--- src/rtl/stage_memory_if.sv ---
// Data-memory bus between the memory-access stage and data memory.
// Wait-request / read-data-valid handshake, one request in flight.
interface stage_memory_if;
  logic [15:0] o_mem_addr;
  logic        o_mem_read;
  logic        o_mem_write;
  logic [15:0] o_mem_wrdata;
  logic        i_mem_waitrequest;
  logic        i_mem_readdatavalid;
  logic [15:0] i_mem_rddata;

  modport master (
    output o_mem_addr, o_mem_read, o_mem_write, o_mem_wrdata,
    input  i_mem_waitrequest, i_mem_readdatavalid, i_mem_rddata
  );

  modport slave (
    input  o_mem_addr, o_mem_read, o_mem_write, o_mem_wrdata,
    output i_mem_waitrequest, i_mem_readdatavalid, i_mem_rddata
  );
endinterface

--- src/rtl/stage_memory.sv ---
// Memory-access pipeline stage: holds one instruction, performs LD/ST over the
// data-memory handshake, stalls upstream while the access is outstanding.
module stage_memory (
  input  logic        clk,
  input  logic        reset_n,
  input  logic        flush,
  input  logic        ex_valid,
  input  logic [15:0] ex_ir,
  input  logic [15:0] ex_alu_out,
  input  logic [15:0] ex_store_data,
  input  logic        ex_z,
  input  logic        ex_n,
  output logic        stall,
  stage_memory_if.master mem,
  output logic        wb_valid,
  output logic [15:0] wb_ir,
  output logic [15:0] wb_alu_reg,
  output logic [15:0] wb_mem_data,
  output logic        wb_z,
  output logic        wb_n
);

  localparam logic [3:0] OP_LD = 4'b0100;
  localparam logic [3:0] OP_ST = 4'b0101;

  typedef enum logic [0:0] {RUN = 1'b0, DATA_WAIT = 1'b1} state_t;

  state_t      state_q, state_d;
  logic        m_valid_q, m_z_q, m_n_q;
  logic [15:0] m_ir_q, m_alu_q, m_sdata_q;
  logic        wb_valid_q, wb_z_q, wb_n_q;
  logic [15:0] wb_ir_q, wb_alu_q, wb_mem_data_q;

  logic is_ld, is_st;
  logic mem_rd, mem_wr, advance, ld_done, stall_s;

  assign is_ld = m_valid_q && (m_ir_q[3:0] == OP_LD);
  assign is_st = m_valid_q && (m_ir_q[3:0] == OP_ST);

  // Access sequencing: advance means the held instruction moves to writeback.
  always_comb begin
    state_d = state_q;
    mem_rd  = 1'b0;
    mem_wr  = 1'b0;
    advance = 1'b0;
    ld_done = 1'b0;
    stall_s = 1'b0;
    case (state_q)
      RUN: begin
        if (is_ld) begin
          mem_rd  = 1'b1;
          stall_s = 1'b1;
          if (!mem.i_mem_waitrequest) begin
            state_d = DATA_WAIT;
          end else begin
            state_d = RUN;
          end
        end else if (is_st) begin
          mem_wr = 1'b1;
          if (!mem.i_mem_waitrequest) begin
            advance = 1'b1;
          end else begin
            stall_s = 1'b1;
          end
        end else begin
          advance = 1'b1;
        end
      end
      DATA_WAIT: begin
        if (mem.i_mem_readdatavalid) begin
          advance = 1'b1;
          ld_done = 1'b1;
          state_d = RUN;
        end else begin
          stall_s = 1'b1;
        end
      end
      default: begin
        state_d = RUN;
      end
    endcase
    // A flush abandons whatever access is in progress in the same cycle.
    if (flush) begin
      state_d = RUN;
      mem_rd  = 1'b0;
      mem_wr  = 1'b0;
      advance = 1'b0;
      ld_done = 1'b0;
      stall_s = 1'b0;
    end else begin
      state_d = state_d;
    end
  end

  // FSM state register.
  always_ff @(posedge clk or negedge reset_n) begin
    if (!reset_n) begin
      state_q <= RUN;
    end else begin
      state_q <= state_d;
    end
  end

  // M register: captures the execute bundle whenever the stage is not stalled.
  always_ff @(posedge clk or negedge reset_n) begin
    if (!reset_n) begin
      m_valid_q <= 1'b0;
      m_ir_q    <= 16'h0000;
      m_alu_q   <= 16'h0000;
      m_sdata_q <= 16'h0000;
      m_z_q     <= 1'b0;
      m_n_q     <= 1'b0;
    end else if (!stall_s) begin
      m_valid_q <= ex_valid & ~flush;
      m_ir_q    <= ex_ir;
      m_alu_q   <= ex_alu_out;
      m_sdata_q <= ex_store_data;
      m_z_q     <= ex_z;
      m_n_q     <= ex_n;
    end
  end

  // Writeback bundle: updated on completion, bubble while stalled or flushed.
  always_ff @(posedge clk or negedge reset_n) begin
    if (!reset_n) begin
      wb_valid_q    <= 1'b0;
      wb_ir_q       <= 16'h0000;
      wb_alu_q      <= 16'h0000;
      wb_mem_data_q <= 16'h0000;
      wb_z_q        <= 1'b0;
      wb_n_q        <= 1'b0;
    end else if (flush) begin
      wb_valid_q <= 1'b0;
    end else if (advance) begin
      wb_valid_q <= m_valid_q;
      wb_ir_q    <= m_ir_q;
      wb_alu_q   <= m_alu_q;
      wb_z_q     <= m_z_q;
      wb_n_q     <= m_n_q;
      if (ld_done) begin
        wb_mem_data_q <= mem.i_mem_rddata;
      end
    end else begin
      wb_valid_q <= 1'b0;
    end
  end

  assign stall            = stall_s;
  assign mem.o_mem_addr   = m_alu_q;
  assign mem.o_mem_wrdata = m_sdata_q;
  assign mem.o_mem_read   = mem_rd;
  assign mem.o_mem_write  = mem_wr;

  assign wb_valid    = wb_valid_q;
  assign wb_ir       = wb_ir_q;
  assign wb_alu_reg  = wb_alu_q;
  assign wb_mem_data = wb_mem_data_q;
  assign wb_z        = wb_z_q;
  assign wb_n        = wb_n_q;

endmodule

--- src/flat_wrapper.sv ---
// flat-port wrapper written by rule: the top's interface ports become plain ports
module stage_memory_flat 
  (clk, reset_n, flush, ex_valid, ex_ir, ex_alu_out, ex_store_data, ex_z, ex_n, stall, wb_valid, wb_ir, wb_alu_reg, wb_mem_data, wb_z, wb_n, mem_o_mem_addr, mem_o_mem_read, mem_o_mem_write, mem_o_mem_wrdata, mem_i_mem_waitrequest, mem_i_mem_readdatavalid, mem_i_mem_rddata);
  stage_memory_if mem_i ();
  input  logic clk;
  input  logic reset_n;
  input  logic flush;
  input  logic ex_valid;
  input  logic [15:0] ex_ir;
  input  logic [15:0] ex_alu_out;
  input  logic [15:0] ex_store_data;
  input  logic ex_z;
  input  logic ex_n;
  output logic stall;
  output logic wb_valid;
  output logic [15:0] wb_ir;
  output logic [15:0] wb_alu_reg;
  output logic [15:0] wb_mem_data;
  output logic wb_z;
  output logic wb_n;
  output wire logic [$bits(mem_i.o_mem_addr)-1:0] mem_o_mem_addr;
  output wire logic [$bits(mem_i.o_mem_read)-1:0] mem_o_mem_read;
  output wire logic [$bits(mem_i.o_mem_write)-1:0] mem_o_mem_write;
  output wire logic [$bits(mem_i.o_mem_wrdata)-1:0] mem_o_mem_wrdata;
  input wire logic [$bits(mem_i.i_mem_waitrequest)-1:0] mem_i_mem_waitrequest;
  input wire logic [$bits(mem_i.i_mem_readdatavalid)-1:0] mem_i_mem_readdatavalid;
  input wire logic [$bits(mem_i.i_mem_rddata)-1:0] mem_i_mem_rddata;
  assign mem_o_mem_addr = mem_i.o_mem_addr;
  assign mem_o_mem_read = mem_i.o_mem_read;
  assign mem_o_mem_write = mem_i.o_mem_write;
  assign mem_o_mem_wrdata = mem_i.o_mem_wrdata;
  assign mem_i.i_mem_waitrequest = mem_i_mem_waitrequest;
  assign mem_i.i_mem_readdatavalid = mem_i_mem_readdatavalid;
  assign mem_i.i_mem_rddata = mem_i_mem_rddata;
  stage_memory u_core (.clk(clk), .reset_n(reset_n), .flush(flush), .ex_valid(ex_valid), .ex_ir(ex_ir), .ex_alu_out(ex_alu_out), .ex_store_data(ex_store_data), .ex_z(ex_z), .ex_n(ex_n), .stall(stall), .mem(mem_i), .wb_valid(wb_valid), .wb_ir(wb_ir), .wb_alu_reg(wb_alu_reg), .wb_mem_data(wb_mem_data), .wb_z(wb_z), .wb_n(wb_n));
endmodule
--- config.mk ---
export PLATFORM = asap7
export DESIGN_NAME = stage_memory_flat
export DESIGN_NICKNAME = d
export VERILOG_FILES = /design/src/rtl/stage_memory_if.sv /design/src/rtl/stage_memory.sv /design/src/flat_wrapper.sv
export SDC_FILE = /design/constraint.sdc
export NUM_CORES = 1
export LEC_CHECK = 0
export ABC_AREA = 0
export BUFFER_PORTS_ARGS = -buffer_cell BUFx4_ASAP7_75t_R
export CORE_ASPECT_RATIO = 0.6
export CORE_MARGIN = 1
export CORE_UTILIZATION = 50
export CORNER = BC
export DETAILED_ROUTE_END_ITERATION = 10
export PLACE_DENSITY = 0.8
export SETUP_SLACK_MARGIN = 2.0
export SKIP_CTS_REPAIR_TIMING = 1
export SLEW_MARGIN = 30
export SYNTH_ARGS = -nofsm -noshare
export SYNTH_HDL_FRONTEND = slang
export SYNTH_SLANG_ARGS = --single-unit
--- constraint.sdc ---
# times in ps, capacitances in fF
create_clock -name clk -period 340 [get_ports clk]
set_clock_uncertainty 5 [all_clocks]
set_input_delay 85 -clock clk [delete_from_list [all_inputs] [get_ports clk]]
set_output_delay 85 -clock clk [all_outputs]
set_load 0.5 [all_outputs]
==> summary.md, run 1 <==
| Metric | Value |
|---|---|
| FP Rows | 34 |
| Routed WL | roughly 1600 µm |
| Worst hold path class | reg2reg |
| Post-Syn Instances | roughly 450 |
| Type of the worst setup path | reg2out |
| Number of H-tree levels | 3 |
| Detailed Route Iter0 Violations | 88 |
| Hold endpoint | u_core.m_n_q |
| Placer Congestion | between 0.5 and 0.6 |
| R2r startpoint | u_core.m_ir_q[0] |
| Die Ht | roughly 11 µm |
| Commonest non-fill, non-tap cell in the layout | BUFx4 |
| R2r endpoint | u_core.m_ir_q[9] |
| DRT antenna net count | 0 |
| Area grow syn2layout | 30.9% |
| Hold Slack | approximately 33 ps |
| Crit end category | output port |
| Least-Margin Pin Slew | ~160 ps |
| Worst setup margin | roughly 64 ps |
| RSZ-0062 raised after global routing | no |
| CTS Buffer Depth | 2 |
| Num CTS Buffers | 9 |
| Avg Cell Area, Syn | between 0.15 and 0.2 µm² |
| Placement Setup Slack | slightly above 70 ps |
| Max Slew Vio Count | 0 |
| Hold depth | 1 |
| DRC viols | 0 |
| Crit-path cells | INVx1 > AND5x2 > AND3x1 > BUFx4 |
| Maximum VDD drop | roughly 0.0032 V |
| Reg area | 39.0 µm² |
| Gr usage total | 0.0991 |
| Clk sink count | 103 |
| Total Power | about 930 µW |
| First-pass GRT wire length | 2530 µm |
| Worst endpoint data arrival time | 186 ps |
| Largest net degree at the start of global routing | 52 |
| Leakage | 43.2 nW |
| Seq/Total Area, Yosys | 0.532 |
| Vias | 5286 |
| Critical Path Fanout Max | 5 |
| Avg WL per Cell | ~2.1 µm |
| Reg clk slew, reported paths | 21 ps |
| Clock tree from TritonCTS | built |
| Clk root buf | BUFx4 |
| Vias per cell | 6.86 |
| Pwr/cell area | ~9700 mW/mm² |
| R2R setup slack | 105 ps |
| Detail Placement HPWL | 1180 µm |
| Clock latency on the worst-skew pair | just under 50 ps |
| Flops & latches, synth | slightly above 100 |
| Number of inserted diodes | 0 |
| Max capacitance violation total | 0 |
| R2R depth | 5 |
| Yosys cell types | 20 |
| Crit-path max cell delay | 53 ps |
| Port bufs | about 160 |
| Area of the multi-input gates | 27.2 µm² |
| Synthesis Warnings | 1 |
| Slowest CP cell | DFFASRHQNx1 |
| Mapped cell area | 73.4 µm² |
| Tcrit/Tclk final | 0.810 |
| Remaining Overflow, GRT | 0 |
| Fmax | 3.63 GHz |
| I/O pin count | approximately 160 |
| Final setup violating endpoints | 0 |
| Beginning of the worst hold path | u_core.m_n_q |
| Core area | around 140 µm² |
| Share of cells above drive strength 1 | 0.326 |
| Slew margin rel. | 0.507 |
| NumNets Final | between 700 and 800 |
| DIE AREA | approximately 200 µm² |
| Required @ worst endpoint | 250 ps |
| Initial Util | 0.512 |
| Post-layout min period | between 200 and 300 ps |
| Drt pass-1 iters | 4 |
| Fillers | 718 |
| Fin util | 0.670 |
| Status | completed |
| Most frequent cells in the layout | 166 x BUFx4, 103 x DFFASRHQNx1, 103 x TIEHIx1, 92 x INVx1, 83 x AOI21x1 |
| Crit path launch type | register |
| Vias in the first global route | ~5000 |
| Setup tns final | 0 ps |
| Count of final hold-check violations | 0 |
| Die span in x | between 15 and 20 µm |
-- synth_stat cells, drive strengths merged --
cell type | number | share of area
AOI211 | 50 | 0.12
OAI21 | 1 | 0.0016
OA21 | 2 | 0.0028
NAND2 | 1 | 0.0012
AOI21 | 83 | 0.13
OR5 | 1 | 0.0016
TIEHI | 1 | 0.00060
OA211 | 35 | 0.056
INV | 93 | 0.056
DFFASRHQN | 103 | 0.53
NOR2 | 20 | 0.025
AND2 | 1 | 0.0012
AND3 | 4 | 0.0048
AND5 | 1 | 0.0040
BUF | 37 | 0.042
AO21 | 18 | 0.021
-- how the worst max path moves through the flow --
stage                     cells past startpoint                   from                         end  slack (ps)
after floorplan                               5  mem_i_mem_waitrequest                       stall          75
after global placement                        6                  flush           u_core.m_ir_q[13]          77
after detailed placement                      6                  flush  u_core.mem.o_mem_wrdata[1]          71
after CTS                                     4       u_core.m_ir_q[2]             mem_o_mem_write          64
after global routing                          4       u_core.m_ir_q[2]                       stall          59
final                                         4       u_core.m_ir_q[2]             mem_o_mem_write          64
-- layer usage --
layer	vias to the layer above	track usage	routed length, µm
M2	2879	0.238	583
M1	1898	-	-
M5	0	0.0300	81
M3	403	0.185	726
M6	0	0	0
M7	-	0	0
M4	106	0.0368	212
-- where the power goes --
group	leakage [nW]	switching (mW)	internal [mW]	total [mW]
combinational	29.2	0.0912	0.115	0.206
clock	1.55	0.153	0.127	0.280
sequential	12.5	0.0323	0.417	0.449
total	43.2	0.277	0.658	0.934
-- stage by stage --
| stage | cells | cell area (µm²) |
|---|---|---|
| finish | 770 | 96.0 |
| global route | 770 | 96.0 |
| CTS | 770 | 96.0 |
| detailed placement | 754 | 94.1 |
| global placement | 754 | 94.1 |
| floorplan | 553 | 77.8 |
-- worst max-delay path: cells and delay by family (launching register included) --
kind          cells  cell delay, ps
simple gates      2              54
flops             1              53
buf+inv           2              29
-- logic make-up (layout without fill, tap and decap cells) --
family	count (synthesis)	in the layout	share of synthesized area
simple gates	28	28	0.0374
compound gates	189	189	0.333
other cells	1	103	0.000596
buf+inv	130	279	0.0974
flops	103	103	0.532
-- layout make-up --
type                       count  share of cell area
timing repair buffer         170               0.180
inverter                      93              0.0425
multi-input combinational    217               0.283
sequential                   103               0.407
clock inverter                 3             0.00288
tie                          103              0.0469
clock buffer                  13              0.0170
tap                           68              0.0206
Power figures use the tool's default switching activity.
==> run 2: changes to the inputs <==
Settings changed: ABC_AREA 0 to 1.
Clock period 340 ps to 260 ps, I/O delays scaled along.
==> run 2 against run 1 <==
Net effect: largest cell class unchanged; sequential power grew 15%; synthesized area rose by 6.3%; the run now ends with negative setup slack unresolved; sequential share of layout area decreased by 2.6 points; synthesized cell count grew 16%; highest routed layer unchanged.
==> summary.md, run 2 <==
| Metric | Value |
|---|---|
| Placer Congestion | 0.559 (-1.4%) |
| I/O pin count | 158 (unchanged) |
| Core area | 152 µm² (+6.1%) |
| Number of inserted diodes | 0 (unchanged) |
| Placement Setup Slack | 22.5 ps (-48.5 ps) |
| First-pass GRT wire length | 2740 µm (+8.5%) |
| DIE AREA | 212 µm² (+5.4%) |
| Pwr/cell area | 11000 mW/mm² (+13%) |
| Vias in the first global route | 5362 (+6.0%) |
| Total Power | 1.13 mW (+21%) |
| Synthesis Warnings | 1 (unchanged) |
| Max Slew Vio Count | 0 (unchanged) |
| Avg Cell Area, Syn | 0.150 µm² (-7.9%) |
| Share of cells above drive strength 1 | 0.262 (-0.0639) |
| Post-layout min period | 270 ps |
| Number of H-tree levels | 3 (unchanged) |
| Slew margin rel. | 0.599 (+0.0914) |
| Dominant cells by area after synthesis | DFFASRHQNx1 50%, OAI21x1 18%, NAND3x1 11%, INVx1 6.1%, NAND2x1 5.9% |
| Routed WL | 1700 µm (+5.9%) |
| Final instance area | 103 µm² (+7.0%) |
| Detail Placement HPWL | 1300 µm (+10%) |
| DRC viols | 0 (unchanged) |
| Port bufs | 157 (unchanged) |
| Most frequent cells in the layout | 164 x BUFx4, 120 x OAI21x1, 107 x INVx1, 103 x DFFASRHQNx1, 103 x TIEHIx1 |
| Drt pass-1 iters | 4 (unchanged) |
| Crit end category | output port |
| Async SR Flop Fraction | 1.00 (unchanged) |
| CTS Buffer Depth | 2 (unchanged) |
| DP Area | 100 µm² (+6.7%) |
| R2r startpoint | u_core.m_ir_q[3] |
| Vias | 5621 (+6.3%) |
| Slowest CP cell | DFFASRHQNx1 |
| Clock latency on the worst-skew pair | 50 ps (about the same) |
| Tcrit/Tclk final | 1.04 |
| Critical Path Fanout Max | 4 (-1) |
| Worst setup margin | -10.3 ps (-74.8 ps) |
| Num CTS Buffers | 9 (unchanged) |
| Crit path launch type | register |
| Leakage | 50.2 nW (+16%) |
| Type of the worst setup path | reg2out |
| Detailed Route Iter0 Violations | 167 (+90%) |
| Avg WL per Cell | 1.98 µm (-5.1%) |
| Main synth FF type | DFFASRHQNx1 |
| Post-Syn Instances | 521 (+16%) |
| Crit-path cells | NAND2x1 > NOR2x1 > AOI21x1 > INVx1 > AOI21x1 > NOR2x1 > BUFx4f |
| Worst path top cell family by delay | flip-flops |
| Clock tree from TritonCTS | built |
| RSZ-0062 raised after global routing | yes |
| Failing checks | negative setup slack |
| Worst endpoint data arrival time | 200 ps (+15 ps) |
| M3 GRT Util | 0.176 (-0.00899) |
| Final setup violating endpoints | 1 (+1) |
| Mapped cell area | 78.0 µm² (+6.3%) |
| Gr usage total | 0.101 (+0.00152) |
| Max capacitance violation total | 0 (unchanged) |
| Area grow syn2layout | 31.6% |
| Remaining Overflow, GRT | 0 (unchanged) |
| Vias per cell | 6.54 (-4.7%) |
| DRT antenna net count | 0 (unchanged) |
| Seq/Total Area, Yosys | 0.500 (-0.0317) |
| Post-synth top area cell | DFFASRHQNx1 |
| Initial Util | 0.513 (+0.000924) |
| GRT busiest layer | M2 |
| Die span in x | 18.1 µm (+2.8%) |
| Largest net degree at the start of global routing | 61 (+17%) |
| FP Rows | 35 (+2.9%) |
| Count of final hold-check violations | 0 (unchanged) |
| Synth cell count leaders | 120 x OAI21x1, 108 x INVx1, 103 x DFFASRHQNx1, 53 x NAND2x1, 53 x NAND3x1 |
| Commonest non-fill, non-tap cell in the layout | BUFx4 |
| GR Util M2 | 0.248 (+0.0104) |
| Synth top area share | 0.500 (-0.0317) |
| Flops & latches, synth | 103 (unchanged) |
| Maximum VDD drop | 0.00379 V (+18%) |
| Most common cell in the synthesized netlist | OAI21x1 |
| Crit-path max cell delay | 55 ps (+2 ps) |
| Yosys cell types | 16 (-20%) |
| Die Ht | 11.7 µm (+2.6%) |
| Required @ worst endpoint | 190 ps (-60 ps) |
| Reg clk slew, reported paths | 24 ps (+2 ps) |
| Least-Margin Pin Slew | 128 ps (-29.2 ps) |
| NumNets Final | 856 (+11%) |
| Setup tns final | -10.3 ps (-10.3 ps) |
| CP bufs+invs | 2 (unchanged) |
| Routing usage on M4 | 0.0525 (+0.0157) |
| Status | complete, but fails checks |
| Fmax | ~3.7 GHz |
| Crit path from | u_core.m_ir_q[3] |
| Clk root buf | BUFx4 |
| Worst hold path class | in2async |
| Clk sink count | 103 (unchanged) |
run 2: per-stage QoR:
step	utilization	std cells	hold slack, ps
2_1_floorplan	-	623	31.8
3_5_place_dp	0.661	836	32.4
5_1_grt	0.675	859	12.2
6_report	0.675	859	11.9
3_3_place_gp	0.661	836	32.3
4_1_cts	0.671	852	15.1
run 2: power by group:
group          internal, mW  switching, mW  total, mW
Sequential            0.495         0.0203      0.515
Clock                 0.121          0.203      0.325
Combinational         0.135          0.159      0.294
run 2: cells by family (layout without fill, tap and decap cells):
| family | Yosys count | in the layout | share of synthesized area |
|---|---|---|---|
| other | 1 | 103 | 0.000561 |
| AND/OR/NAND/NOR | 135 | 135 | 0.203 |
| flip-flops | 103 | 103 | 0.500 |
| AO/OA/AOI/OAI | 138 | 138 | 0.200 |
| buffers and inverters | 144 | 310 | 0.0957 |
run 2: final cells by class:
class / count / area, µm²
fill: 783 / 49.4
sequential: 103 / 39.0
multi-input combinational: 273 / 31.5
timing repair buffer: 186 / 19.3
inverter: 108 / 4.74
tie: 103 / 4.51
tap: 70 / 2.04
clock buffer: 12 / 1.24
clock inverter: 4 / 0.365
run 2: final timing paths:
kind	slack, ps	cells after the start	endpoint
setup / recovery	-10	7	stall
hold / removal	12	1	u_core.wb_alu_reg[8]
setup reg to reg	24	10	u_core.wb_alu_reg[12]
hold reg to reg	30	1	u_core.wb_ir[5]
max in group asynchronous	165	2	u_core.mem.o_mem_addr[6]
min in group clk	21	3	u_core.mem.o_mem_wrdata[10]
run 2: routing by layer:
layer | vias to the layer above | wire length [µm] | share of wire
M1 | 2058 | - | -
M2 | 3082 | 648 | 0.38
M3 | 389 | 749 | 0.44
M4 | 92 | 240 | 0.14
M5 | 0 | 61 | 0.036
M6 | 0 | 0 | 0
M7 | - | 0 | 0
==> run 3: changes to the inputs <==
Settings changed: RECOVER_POWER set to 25.
==> run 3 against run 2 <==
Net effect: global-route usage did not move; critical path type unchanged; highest routed layer unchanged; critical path depth did not move; largest cell class unchanged; final cell count did not move; register-to-register slack barely moved; the run still ends with negative setup slack unresolved.
==> summary.md, run 3 (same netlist as run 2, synthesis figures left out) <==
| Metric | Value |
|---|---|
| Worst setup margin | -10.3 ps (-0.00560 ps) |
| Gr usage total | 0.101 (unchanged) |
| Least-Margin Pin Slew | 173 ps (+44.8 ps) |
| R2r startpoint | u_core.m_ir_q[3] |
| FP Rows | 35 (unchanged) |
| Worst hold path class | in2async |
| Leakage | 50.1 nW (-0.24%) |
| Failing checks | negative setup slack |
| Final setup violating endpoints | 1 (unchanged) |
| First-pass GRT wire length | 2740 µm (unchanged) |
| DRC viols | 0 (unchanged) |
| Die Ht | 11.7 µm (unchanged) |
| Area grow syn2layout | 31.5% |
| Pwr/cell area | 11000 mW/mm² (about the same) |
| Crit end category | output port |
| Required @ worst endpoint | 190 ps (about the same) |
| Post-layout min period | 270 ps (+0.00560 ps) |
| Die span in x | 18.1 µm (unchanged) |
| Avg WL per Cell | 1.97 µm (-0.18%) |
| Vias in the first global route | 5362 (unchanged) |
| Max capacitance violation total | 0 (unchanged) |
| Crit-path max cell delay | 55 ps (about the same) |
| Critical Path Fanout Max | 4 (unchanged) |
| Fin cells | 859 (unchanged) |
| Slew margin rel. | 0.459 (-0.140) |
| Status | complete, but fails checks |
| Vias per cell | 6.56 (+0.18%) |
| Fmax | 3.70 GHz (about the same) |
| Initial Util | 0.513 (unchanged) |
| WL M2 | 644 µm (-0.62%) |
| Crit-path cells | NAND2x1 > NOR2x1 > AOI21x1 > INVx1 > AOI21x1 > NOR2x1 > BUFx4f |
| Worst path top cell family by delay | flip-flops |
| Vias | 5631 (+0.18%) |
| I/O pin count | 158 (unchanged) |
| Placer Congestion | 0.559 (unchanged) |
| Placed insts | 836 (unchanged) |
| Tcrit/Tclk final | 1.04 (about the same) |
| Max Slew Vio Count | 0 (unchanged) |
| CP bufs+invs | 2 (unchanged) |
| DIE AREA | 212 µm² (unchanged) |
| Clock latency on the worst-skew pair | 50 ps (about the same) |
| DR WL M4 | 243 µm (+1.3%) |
| M3 Wirelength | 746 µm (-0.40%) |
| Crit path from | u_core.m_ir_q[3] |
| Clk sink count | 103 (unchanged) |
| Crit path launch type | register |
| NumNets Final | 856 (unchanged) |
| Hold Slack | 15.7 ps (+3.84 ps) |
| Detail Placement HPWL | 1300 µm (unchanged) |
| CTS Buffer Depth | 2 (unchanged) |
| Num CTS Buffers | 9 (unchanged) |
| Type of the worst setup path | reg2out |
| Remaining Overflow, GRT | 0 (unchanged) |
| Count of final hold-check violations | 0 (unchanged) |
| Fillers | 785 (+0.26%) |
| Reg clk slew, reported paths | 23 ps (about the same) |
| Detailed Route Iter0 Violations | 172 (+3.0%) |
| Drt pass-1 iters | 4 (unchanged) |
| Clk root buf | BUFx4 |
| Commonest non-fill, non-tap cell in the layout | BUFx4 |
| Most frequent cells in the layout | 163 x BUFx4, 120 x OAI21x1, 107 x INVx1, 103 x DFFASRHQNx1, 103 x TIEHIx1 |
| Worst endpoint data arrival time | 200 ps (about the same) |
| Slowest CP cell | DFFASRHQNx1 |
| Routed WL | 1700 µm (-0.18%) |
| Clock tree from TritonCTS | built |
| Number of inserted diodes | 0 (unchanged) |
| Core area | 152 µm² (unchanged) |
| RSZ-0062 raised after global routing | yes |
| Number of H-tree levels | 3 (unchanged) |
| DRT antenna net count | 0 (unchanged) |
| Largest net degree at the start of global routing | 61 (unchanged) |
| Share of cells above drive strength 1 | 0.262 (unchanged) |
| Maximum VDD drop | 0.00379 V (about the same) |
| Port bufs | 157 (unchanged) |
==> run 3: routing by layer <==
metal | global-route usage | part of all wire
M7 | 0 | 0
M6 | 0 | 0
M5 | 0.0238 | 0.036
M4 | 0.0525 | 0.14
M3 | 0.176 | 0.44
M2 | 0.248 | 0.38
==> run 3: cell type report <==
cell class | instances | area (µm²) | area share
repair buffers | 186 | 19.2 | 0.187
tie cells | 103 | 4.51 | 0.0439
clock buffers | 12 | 1.24 | 0.0121
clock inverters | 4 | 0.365 | 0.00355
well taps | 70 | 2.04 | 0.0199
multi-input cells | 273 | 31.5 | 0.307
flip-flops and latches | 103 | 39.0 | 0.381
inverters | 108 | 4.74 | 0.0462
==> run 3: through the flow <==
stage	cell area (µm²)	setup TNS [ps]	util	power (mW)	setup WS, ps
global route	103	-19.6	0.675	1.17	-18.6
global placement	100	0	0.661	0.816	22.5
floorplan	82.5	0	-	0.679	9.85
CTS	102	-24.8	0.671	1.14	-24.8
finish	103	-10.3	0.675	1.13	-10.3
detailed placement	100	0	0.661	0.820	22.5
==> run 3: final timing paths <==
check,endpoint,slack (ps),depth (start not counted)
max reg2reg,u_core.wb_alu_reg[12],24,10
min reg2reg,u_core.wb_ir[5],30,1
min,u_core.wb_alu_reg[8],16,1
min in group clk,u_core.mem.o_mem_wrdata[10],21,3
max in group asynchronous,u_core.m_ir_q[7],115,2
max,stall,-10,7
==> run 3: power breakdown <==
group          switching, mW  leakage (nW)  internal, mW
combinational          0.158          37.1         0.134
sequential            0.0203          11.8         0.495
clock                  0.203          1.20         0.121
total                  0.382          50.1         0.751
